<file path="src/rtl/random_word_harvester_pkg.sv">
// Shared constants and types for the random word harvester.
//
// Contents:
//   DEF_WIDTH / DEF_REP_CUTOFF  default word width and repetition cutoff
//   SYNC_STAGES                 depth of the metastable-bit synchronizer
//   WARMUP_CYCLES               cycles after reset release during which raw
//                               samples are ignored (covers synchronizer fill)
//   pair_phase_e                von Neumann pair position
//   out_state_e                 output register / health state
package random_word_harvester_pkg;

  localparam int DEF_WIDTH      = 8;
  localparam int DEF_REP_CUTOFF = 16;
  localparam int SYNC_STAGES    = 2;
  localparam int WARMUP_CYCLES  = 2;

  // Width of the repetition counter; large enough for any cutoff up to 255.
  localparam int REP_W = 8;

  typedef enum logic {
    PH_FIRST  = 1'b0,
    PH_SECOND = 1'b1
  } pair_phase_e;

  // S_EMPTY: no word presented, S_FULL: unconsumed word on out_data,
  // S_FAIL: health test tripped, stream permanently stopped until reset.
  typedef enum logic [1:0] {
    S_EMPTY = 2'd0,
    S_FULL  = 2'd1,
    S_FAIL  = 2'd2
  } out_state_e;

endpackage

</file>
<file path="src/rtl/random_word_harvester_debiaser.sv">
// von_neumann_debiaser: pairs successive raw samples and emits one unbiased
// bit per unequal pair (01 -> 0, 10 -> 1, i.e. the first bit of the pair);
// equal pairs are dropped.
//
// Ports:
//   clk        in   clock, rising edge
//   rst        in   asynchronous, active-low reset
//   raw        in   synchronized raw bit
//   enable     in   1 = pair samples; 0 = restart pairing at the first bit
//   raw_ok     in   raw is meaningful this cycle (post warm-up)
//   bit_valid  out  a debiased bit is presented this cycle
//   bit_out    out  the debiased bit (valid only with bit_valid)
//
// bit_valid/bit_out are combinational from the current raw sample so the
// packer registers the bit on the same edge the second sample arrives.
module von_neumann_debiaser
  import random_word_harvester_pkg::*;
(
  input  logic clk,
  input  logic rst,
  input  logic raw,
  input  logic enable,
  input  logic raw_ok,
  output logic bit_valid,
  output logic bit_out
);

  pair_phase_e phase_q, phase_d;
  logic        first_q, first_d;

  always_comb begin
    phase_d   = phase_q;
    first_d   = first_q;
    bit_valid = 1'b0;
    bit_out   = first_q;
    if (!enable) begin
      phase_d = PH_FIRST;
    end else if (raw_ok) begin
      case (phase_q)
        PH_FIRST: begin
          first_d = raw;
          phase_d = PH_SECOND;
        end
        PH_SECOND: begin
          phase_d   = PH_FIRST;
          bit_valid = (first_q != raw);
        end
        default: phase_d = PH_FIRST;
      endcase
    end
  end

  always_ff @(posedge clk or negedge rst) begin
    if (!rst) begin
      phase_q <= PH_FIRST;
      first_q <= 1'b0;
    end else begin
      phase_q <= phase_d;
      first_q <= first_d;
    end
  end

endmodule

</file>
<file path="src/rtl/random_word_harvester.sv">
// random_word_harvester: turns a raw metastable-oscillator bit into a stream
// of whitened WIDTH-bit random words, with a repetition-count health test.
//
// Flow: metastable -> 2-flop synchronizer -> warm-up gate -> von Neumann
// debiaser -> MSB-first packer -> XOR with lfsr_in on load -> valid/ready
// output register. The repetition counter watches the synchronized raw bit
// independently of enable and latches a sticky failure.
//
// Parameters:
//   WIDTH       word width (must match the LFSR stage), >= 2
//   REP_CUTOFF  consecutive identical raw bits that trip health_fail, 2..255
//
// Ports:
//   clk          in   clock, rising edge
//   rst          in   asynchronous, active-low reset
//   metastable   in   raw oscillator bit, asynchronous to clk
//   lfsr_in      in   LFSR word, sampled only when a word is loaded
//   enable       in   1 = harvest; 0 = hold packer, restart pairing
//   out_data     out  whitened word
//   out_valid    out  out_data holds an unconsumed word
//   out_ready    in   consumer accepts when out_valid & out_ready
//   health_fail  out  sticky repetition-test failure
module random_word_harvester
  import random_word_harvester_pkg::*;
#(
  parameter int WIDTH      = DEF_WIDTH,
  parameter int REP_CUTOFF = DEF_REP_CUTOFF
) (
  input  logic             clk,
  input  logic             rst,
  input  logic             metastable,
  input  logic [WIDTH-1:0] lfsr_in,
  input  logic             enable,
  output logic [WIDTH-1:0] out_data,
  output logic             out_valid,
  input  logic             out_ready,
  output logic             health_fail
);

  localparam int CNT_W  = $clog2(WIDTH + 1);
  localparam int WARM_W = $clog2(WARMUP_CYCLES + 1);

  if (WIDTH < 2) begin : g_bad_width
    $error("random_word_harvester: WIDTH must be >= 2");
  end
  if (REP_CUTOFF < 2 || REP_CUTOFF > 255) begin : g_bad_cutoff
    $error("random_word_harvester: REP_CUTOFF must be in 2..255");
  end

  // Saturating increment for the repetition counter.
  function automatic logic [REP_W-1:0] rep_sat_inc(input logic [REP_W-1:0] v);
    if (v >= REP_W'(REP_CUTOFF)) return REP_W'(REP_CUTOFF);
    return v + REP_W'(1);
  endfunction

  // ---------------------------------------------------------------------
  // Synchronizer and warm-up gate
  // ---------------------------------------------------------------------
  logic [SYNC_STAGES-1:0] sync_q;
  logic [WARM_W-1:0]      warm_q, warm_d;
  logic                   raw;
  logic                   raw_ok;

  assign raw    = sync_q[SYNC_STAGES-1];
  // The synchronizer still holds reset zeros for the first cycles after
  // release; those are not real samples and must not pair or count.
  assign raw_ok = (warm_q == WARM_W'(WARMUP_CYCLES));

  always_comb begin
    warm_d = warm_q;
    if (!raw_ok) warm_d = warm_q + WARM_W'(1);
  end

  always_ff @(posedge clk or negedge rst) begin
    if (!rst) begin
      sync_q <= '0;
      warm_q <= '0;
    end else begin
      sync_q <= {sync_q[SYNC_STAGES-2:0], metastable};
      warm_q <= warm_d;
    end
  end

  // ---------------------------------------------------------------------
  // Repetition-count health test
  // ---------------------------------------------------------------------
  logic [REP_W-1:0] rep_q, rep_d;
  logic             prev_q, prev_d;
  logic             trip;

  always_comb begin
    rep_d  = rep_q;
    prev_d = prev_q;
    if (raw_ok) begin
      prev_d = raw;
      // rep_q == 0 only before the first counted sample: start a run.
      if (rep_q == '0 || raw != prev_q) rep_d = REP_W'(1);
      else                              rep_d = rep_sat_inc(rep_q);
    end
  end

  always_ff @(posedge clk or negedge rst) begin
    if (!rst) begin
      rep_q  <= '0;
      prev_q <= 1'b0;
    end else begin
      rep_q  <= rep_d;
      prev_q <= prev_d;
    end
  end

  // ---------------------------------------------------------------------
  // Debiaser
  // ---------------------------------------------------------------------
  logic bit_valid;
  logic bit_out;

  von_neumann_debiaser u_debias (
    .clk       (clk),
    .rst       (rst),
    .raw       (raw),
    .enable    (enable),
    .raw_ok    (raw_ok),
    .bit_valid (bit_valid),
    .bit_out   (bit_out)
  );

  // ---------------------------------------------------------------------
  // Packer
  // ---------------------------------------------------------------------
  out_state_e       state_q, state_d;
  logic [WIDTH-1:0] shreg_q, shreg_d;
  logic [CNT_W-1:0] cnt_q, cnt_d;
  logic             word_full;
  logic             load;

  assign word_full = (cnt_q == CNT_W'(WIDTH));
  // A full word moves to the output when the slot is free or is being
  // emptied on this same edge; never after the health test has failed.
  assign load = word_full &&
                ((state_q == S_EMPTY) || (state_q == S_FULL && out_ready));
  // Trip exactly once, on the edge the run length reaches the cutoff.
  assign trip = raw_ok && (rep_d == REP_W'(REP_CUTOFF)) && (state_q != S_FAIL);

  always_comb begin
    shreg_d = shreg_q;
    cnt_d   = cnt_q;
    if (trip || load) begin
      cnt_d = '0;
    end else if (bit_valid && !word_full) begin
      // First emitted bit ends up in the MSB after WIDTH shifts. Bits that
      // arrive while the word is full (stall or load edge) are dropped.
      shreg_d = {shreg_q[WIDTH-2:0], bit_out};
      cnt_d   = cnt_q + CNT_W'(1);
    end
  end

  always_ff @(posedge clk or negedge rst) begin
    if (!rst) begin
      shreg_q <= '0;
      cnt_q   <= '0;
    end else begin
      shreg_q <= shreg_d;
      cnt_q   <= cnt_d;
    end
  end

  // ---------------------------------------------------------------------
  // Output register and health state
  // ---------------------------------------------------------------------
  logic [WIDTH-1:0] data_q, data_d;

  always_comb begin
    state_d = state_q;
    case (state_q)
      S_EMPTY: begin
        if (trip)      state_d = S_FAIL;
        else if (load) state_d = S_FULL;
      end
      S_FULL: begin
        if (trip)           state_d = S_FAIL;
        else if (load)      state_d = S_FULL;
        else if (out_ready) state_d = S_EMPTY;
      end
      S_FAIL:  state_d = S_FAIL;
      default: state_d = S_EMPTY;
    endcase
  end

  always_comb begin
    data_d = data_q;
    if (trip)      data_d = '0;
    else if (load) data_d = shreg_q ^ lfsr_in;
  end

  always_ff @(posedge clk or negedge rst) begin
    if (!rst) begin
      state_q <= S_EMPTY;
      data_q  <= '0;
    end else begin
      state_q <= state_d;
      data_q  <= data_d;
    end
  end

  always_comb begin
    out_valid   = (state_q == S_FULL);
    health_fail = (state_q == S_FAIL);
    out_data    = data_q;
  end

endmodule
</file>
<file path="config.mk">
export PLATFORM = ihp-sg13g2
export DESIGN_NAME = random_word_harvester
export DESIGN_NICKNAME = d
export VERILOG_FILES = /design/src/rtl/random_word_harvester_pkg.sv /design/src/rtl/random_word_harvester_debiaser.sv /design/src/rtl/random_word_harvester.sv
export SDC_FILE = /design/constraint.sdc
export NUM_CORES = 1
export LEC_CHECK = 0
export ABC_AREA = 1
export BUFFER_PORTS_ARGS = -buffer_cell sg13g2_buf_2
export CORE_ASPECT_RATIO = 1.75
export CORE_UTILIZATION = 39
export CTS_CLUSTER_SIZE = 6
export DETAILED_ROUTE_END_ITERATION = 16
export GPL_TIMING_DRIVEN = 0
export PLACE_DENSITY = 0.65
export SYNTH_ARGS = -nofsm -noshare
export SYNTH_HDL_FRONTEND = slang
export SYNTH_SLANG_ARGS = --single-unit
</file>
<file path="constraint.sdc">
create_clock -name clk -period 2.4 [get_ports clk]
set_input_delay 0.24 -clock clk [delete_from_list [all_inputs] [get_ports clk]]
set_output_delay 0.24 -clock clk [all_outputs]
set_load 0.02 [all_outputs]
</file>
==> metrics.yaml, run 1 <==
clock_network:
  clkSlewWorstSetupHoldPaths_ns: 0.04
  clockBufferDepth: 2
  clk_latency_ns: 0.22
  cts_max_level: 3
  hold_buffers: 0
  cts-root-buf: "buf_4"
  cts_made_buffers: 9
  clkSinkCount: 37
  cts_tree: "done"
  cts-resized-gates: 0
  postCtsSetupBuffers: 0
critical_path:
  cp-start-kind: "register"
  required_ns: 2.50
  critPathKind: "register to register"
  endpoint: "out_data[1]$_DFFE_PN0P_"
  end_kind: "register"
  crit_buf_inv: 4
  reg2reg_from: "cnt_q[0]$_DFFE_PN0P_"
  crit_fanout: 8
  path_cells: "nor2_1 -> nand3_1 -> nor2b_1 -> buf_2 -> buf_1 -> buf_2 -> buf_1 -> nand2_1 -> o21ai_1 -> nor2_1"
  reg2reg_to: "out_data[1]$_DFFE_PN0P_"
  cpLargestDelayFamily: "buffers and inverters"
  rr_worst_depth: 10
  arrival_ns: 1.54
  reg2reg_slack_ns: 0.96
  cpPeakStageDelay_ns: 0.20
  worst-path-stages: 10
  slowest_stage: "dfrbpq_1"
  crit_path_start: "cnt_q[0]$_DFFE_PN0P_"
global_routing:
  grt_max_degree: 9
  grt_pass1_vias: 1316
  grt_use_total: 0.04979
  grt_overflow_total: 0
  antenna_found_initial: 0
  grt_pass1_wl_um: 8308
detailed_routing:
  via_per_inst: 5.621
  drc_errors: 0
  initialDrtViolationCount: 21
  ant_nets: 0
  dr.pass1.iters: 4
  wirelength_um: 5159
  wl_per_cell_um: 22.24
  vias: 1304
synthesis:
  ys_warn_count: 1
  yosys.area.top_type: "dfrbpq_1"
  ys_seq_area_frac: 0.5835
  synth_area_sq_um: 3106
  synth_top_cell_area_share: 0.5835
  synthTopCellsByCount: "37 x dfrbpq_1, 29 x nand2_1, 25 x nor2_1"
  synthCells: 187
  post-synth-top-count-cell: "dfrbpq_1"
  synth_cell_type_count: 22
  ys_ff_latch: 37
  avgSynthCellArea_sq_um: 16.61
  synth-main-ff-cell: "dfrbpq_1"
  netlist_top_cells_area: "dfrbpq_1 58%, nand2_1 6.8%, nor2_1 5.8%, o21ai_1 5.3%, xnor2_1 4.7%"
  synth_nets: 200
die:
  fp.dieW_um: 102.5
  std_cell_rows: 30
  die_h_um: 153.1
  start_util: 0.4076
  well_tap_count: 0
  ios: 23
  fp.dieArea_sq_um: 15680
  core_area_sq_um: 7620
cells_and_area:
  fillCellCount: 478
  num-nets-final: 244
  seqCellArea_sq_um: 1813
  syn_to_final_growth_pct: 13.73
  drive_above_1_share: 0.1681
  multi_input_area_sq_um: 1119
  antenna_cells: 0
  final_util: 0.4636
timing:
  setup_viol: 0
  rsz0062_at_grt: "false"
  finalCritPeriodShare: 0.5989
  max_freq_mhz: 695.7
  slew_headroom: 0.9076
  fanout_violations: 0
  worst_slew_pin_slew_ns: 0.2316
  slew_violations: 0
  fin_worst_skew_ns: 0.005874
  finalCriticalPeriod_ns: 1.437
  finalHoldViolCount: 0
  fin_tns_setup_ns: 0
power_and_ir_drop:
  power.leakage_nw: 268.0
  power.density_nw_per_um2: 494.5
  ir_drop_mv: 7.639
min_path:
  hold_class: "input port to register"
place:
  portBuffers: 22
  dp_hpwl_um: 3983
  gp_congestion: 0.4745
flow_run:
  maxCapViolCount: 0
run_status:
  status: "finished, final reports clean"
[registers in the layout, summed over array words and instances (netlist names)]
signal            count
warm_q                2
rep_q                 8
out_data              8
u_debias.bit_out      1
cnt_q                 4
u_debias.phase_q      1
shreg_q               8
state_q               2
prev_q                1
sync_q                2
[cell type report]
type	count	share of cell area
flip-flops and latches	37	0.5131
clock buffers	9	0.03698
multi-input cells	123	0.3169
repair buffers	33	0.07910
plain buffers	4	0.01335
clock inverters	3	0.004622
inverters	23	0.03595
[layer usage]
layer   wire length, um  share of wire  global-route usage  vias up
Metal1                -              -                   -      718
Metal2             3099           0.60              0.1437      577
Metal3             1981           0.38             0.06593        9
Metal4               77          0.015                   0        0
Metal5                0              0                   0        -
[power by group]
part / switching [mW] / internal [mW]
clock network: 0.137 / 0.141
registers: 0.0767 / 1.06
logic: 0.178 / 0.152
total: 0.392 / 1.35
[cells by family after synthesis]
group / synth area share
xor+xnor: 0.06542
flops: 0.5835
buf+inv: 0.05608
simple gates: 0.1998
compound gates: 0.09520
[layout by cell type, fill, tap and decap left out, types with 2 or more instances in the layout]
cell type	count
a21oi_1	12
buf_2	24
dfrbpq_1	37
inv_1	25
buf_4	11
xor2_1	4
buf_1	11
nand2_1	29
xnor2_1	10
nor2_1	25
nand2b_1	2
o21ai_1	18
nand3_1	8
nor3_1	2
nand4_1	4
nor2b_1	3
[metrics by stage]
step / cell area (sq um) / hold WS (ns) / cells / setup slack (ns) / power [mW]
floorplan: 3106 / 0.1836 / 187 / 1.344 / 1.355
global placement: 3306 / 0.1879 / 209 / 1.179 / 1.470
detailed placement: 3386 / 0.1907 / 220 / 0.8951 / 1.486
CTS: 3533 / 0.09481 / 232 / 0.9569 / 1.763
global route: 3533 / 0.07326 / 232 / 0.8355 / 1.836
finish: 3533 / 0.1051 / 232 / 0.9627 / 1.747
[how the worst min path moves through the flow]
stage | from | end | slack [ns] | cells past startpoint
floorplan | sync_q[0]$_DFF_PN0_ | sync_q[1]$_DFF_PN0_ | 0.18 | 0
global placement | sync_q[0]$_DFF_PN0_ | sync_q[1]$_DFF_PN0_ | 0.19 | 0
detailed placement | sync_q[0]$_DFF_PN0_ | sync_q[1]$_DFF_PN0_ | 0.19 | 0
CTS | metastable | sync_q[0]$_DFF_PN0_ | 0.09 | 1
global route | metastable | sync_q[0]$_DFF_PN0_ | 0.07 | 1
finish | metastable | sync_q[0]$_DFF_PN0_ | 0.11 | 1
(Power assumes the default switching activity.)
==> run 2, diff against run 1 <==
PLACE_DENSITY = 0.67   (was 0.65)
clock period = 1.3 ns   (was 2.4 ns; I/O delays follow)
==> run 2 against run 1 <==
Global-route usage is 0.066 points higher. Hold slack improved by 0.022 ns. Largest power group unchanged. Die area did not move. Critical path depth shrank 1. Via count increased by 1.5%. Combinational power rose by 89%.
==> metrics.yaml, run 2 (synthesis results as in run 1) <==
cells_and_area:
  final_cell_area_sq_um: 3638  # +3.0%
  antenna_cells: 0  # unchanged
  num-nets-final: 251  # +2.9%
  mostFrequentLayoutCells: "37 x dfrbpq_1, 27 x nand2_1, 25 x inv_1"
  final_util: 0.4774  # +0.01381
  syn_to_final_growth_pct: 17.11
  drive_above_1_share: 0.1925  # +0.02437
  final_common_cell: "dfrbpq_1"
global_routing:
  grt_max_degree: 9  # unchanged
  antenna_found_initial: 0  # unchanged
  grt_pass1_wl_um: 8424  # +1.4%
  grt_pass1_vias: 1336  # +1.5%
  grt_use_total: 0.05045  # +0.0006612
  grt_overflow_total: 0  # unchanged
run_status:
  status: "finished, final reports clean"
detailed_routing:
  vias: 1324  # +1.5%
  wirelength_um: 5250  # +1.8%
  highest_layer: "Metal4"
  drc_errors: 0  # unchanged
  ant_nets: 0  # unchanged
  dr.pass1.iters: 4  # unchanged
  route.metal4.wl_um: 68  # -12%
  wl_metal3_um: 1971  # -0.50%
  via_per_inst: 5.540  # -1.4%
  initialDrtViolationCount: 73  # +250%
  metal2_length_um: 3211  # +3.6%
  wl_per_cell_um: 21.97  # -1.2%
timing:
  fin_worst_skew_ns: 0.002788  # -0.003086 ns
  finalHoldViolCount: 0  # unchanged
  finalCriticalPeriod_ns: 1.204  # -0.2335 ns
  fanout_violations: 0  # unchanged
  hold_slack_ns: 0.1273  # +0.02224 ns
  worst_slew_pin_slew_ns: 0.2276  # -0.003971 ns
  slew_headroom: 0.9092  # +0.001584
  finalCritPeriodShare: 0.9260  # +0.3271
  max_freq_mhz: 830.7  # +19%
  setup_viol: 0  # unchanged
  slew_violations: 0  # unchanged
clock_network:
  clkSinkCount: 37  # unchanged
  clk_latency_ns: 0.21  # about the same
  clockBufferDepth: 2  # unchanged
  cts_tree: "done"
  cts_max_level: 3  # unchanged
  cts-root-buf: "buf_4"
  clkSlewWorstSetupHoldPaths_ns: 0.04  # about the same
  cts_made_buffers: 9  # unchanged
die:
  ios: 23  # unchanged
  fp.dieW_um: 102.5  # unchanged
  core_area_sq_um: 7620  # unchanged
  fp.dieArea_sq_um: 15680  # unchanged
  std_cell_rows: 30  # unchanged
  well_tap_count: 0  # unchanged
  die_h_um: 153.1  # unchanged
  start_util: 0.4076  # unchanged
critical_path:
  critPathKind: "register to register"
  crit_fanout: 8  # unchanged
  end_kind: "register"
  cp-start-kind: "register"
  required_ns: 1.39  # -1.11 ns
  arrival_ns: 1.29  # -0.25 ns
place:
  placed_area_sq_um: 3386  # unchanged
  gp_congestion: 0.4719  # -0.55%
  portBuffers: 22  # unchanged
  dp_hpwl_um: 3977  # -0.17%
power_and_ir_drop:
  ir_drop_mv: 6.368  # -17%
  power.density_nw_per_um2: 888.4  # +80%
  power.leakage_nw: 264.6  # -1.3%
min_path:
  hold_class: "input port to register"
flow_run:
  maxCapViolCount: 0  # unchanged
run 2: final cells by class:
class | count | area (sq um)
fillers | 464 | 3983
plain buffers | 4 | 47.17
repair buffers | 40 | 370.1
inverters | 23 | 127.0
multi-input cells | 123 | 1134
flip-flops and latches | 37 | 1813
clock inverters | 3 | 16.33
clock buffers | 9 | 130.6
run 2: worst paths after layout:
| check | from | slack (ns) | depth (start not counted) | endpoint |
|---|---|---|---|---|
| worst max-delay path | warm_q[0]$_DFFE_PN0N_ | 0.1 | 9 | shreg_q[2]$_DFFE_PN0P_ |
| worst min-delay path | enable | 0.13 | 3 | u_debias.phase_q$_DFFE_PN0P_ |
| worst max register to register | warm_q[0]$_DFFE_PN0N_ | 0.1 | 9 | shreg_q[2]$_DFFE_PN0P_ |
| worst min register to register | sync_q[0]$_DFF_PN0_ | 0.20 | 0 | sync_q[1]$_DFF_PN0_ |
| max in group asynchronous | rst | 0.74 | 3 | rep_q[0]$_DFF_PN0_ |
| min in group asynchronous | rst | 0.24 | 2 | state_q[1]$_DFFE_PN0P_ |
run 2: stage by stage:
| step | instances | TNS (ns) | power, mW | setup WS, ns |
|---|---|---|---|---|
| 2_1_floorplan | 187 | 0 | 2.501 | 0.2435 |
| 3_3_place_gp | 209 | 0 | 2.712 | 0.1002 |
| 3_5_place_dp | 220 | -1.011 | 2.735 | -0.1314 |
| 4_1_cts | 234 | 0 | 3.248 | 0.005500 |
| 5_1_grt | 239 | -0.0001694 | 3.400 | -0.0001694 |
| 6_report | 239 | 0 | 3.232 | 0.09619 |
run 2: worst max-delay path: stages, from the launching register on:
cell and delay (ns):
dfrbpq_1 0.20, nand2b_2 0.18, nor2_2 0.12, nand3_1 0.10, buf_4 0.11, nand2_2 0.06
buf_4 0.11, buf_4 0.11, nand2_1 0.06, o21ai_1 0.04
run 2: what timing repair did:
action,4_1_cts,5_1_grt
hold buffers,1,0
endpoints found under the setup margin,13,12
gates resized for setup,5,6
hold endpoints to repair,1,0
pin swaps,1,1
setup buffers,1,5
run 2: layer usage:
metal,global-route usage,vias to the layer above
Metal3,0.06799,10
Metal2,0.1440,581
Metal1,-,733
Metal4,0,0
Metal5,0,-
run 2: power breakdown:
group / total, mW / internal [mW] / switching [mW]
logic: 0.624 / 0.294 / 0.330
registers: 2.10 / 1.96 / 0.141
clock network: 0.506 / 0.260 / 0.245
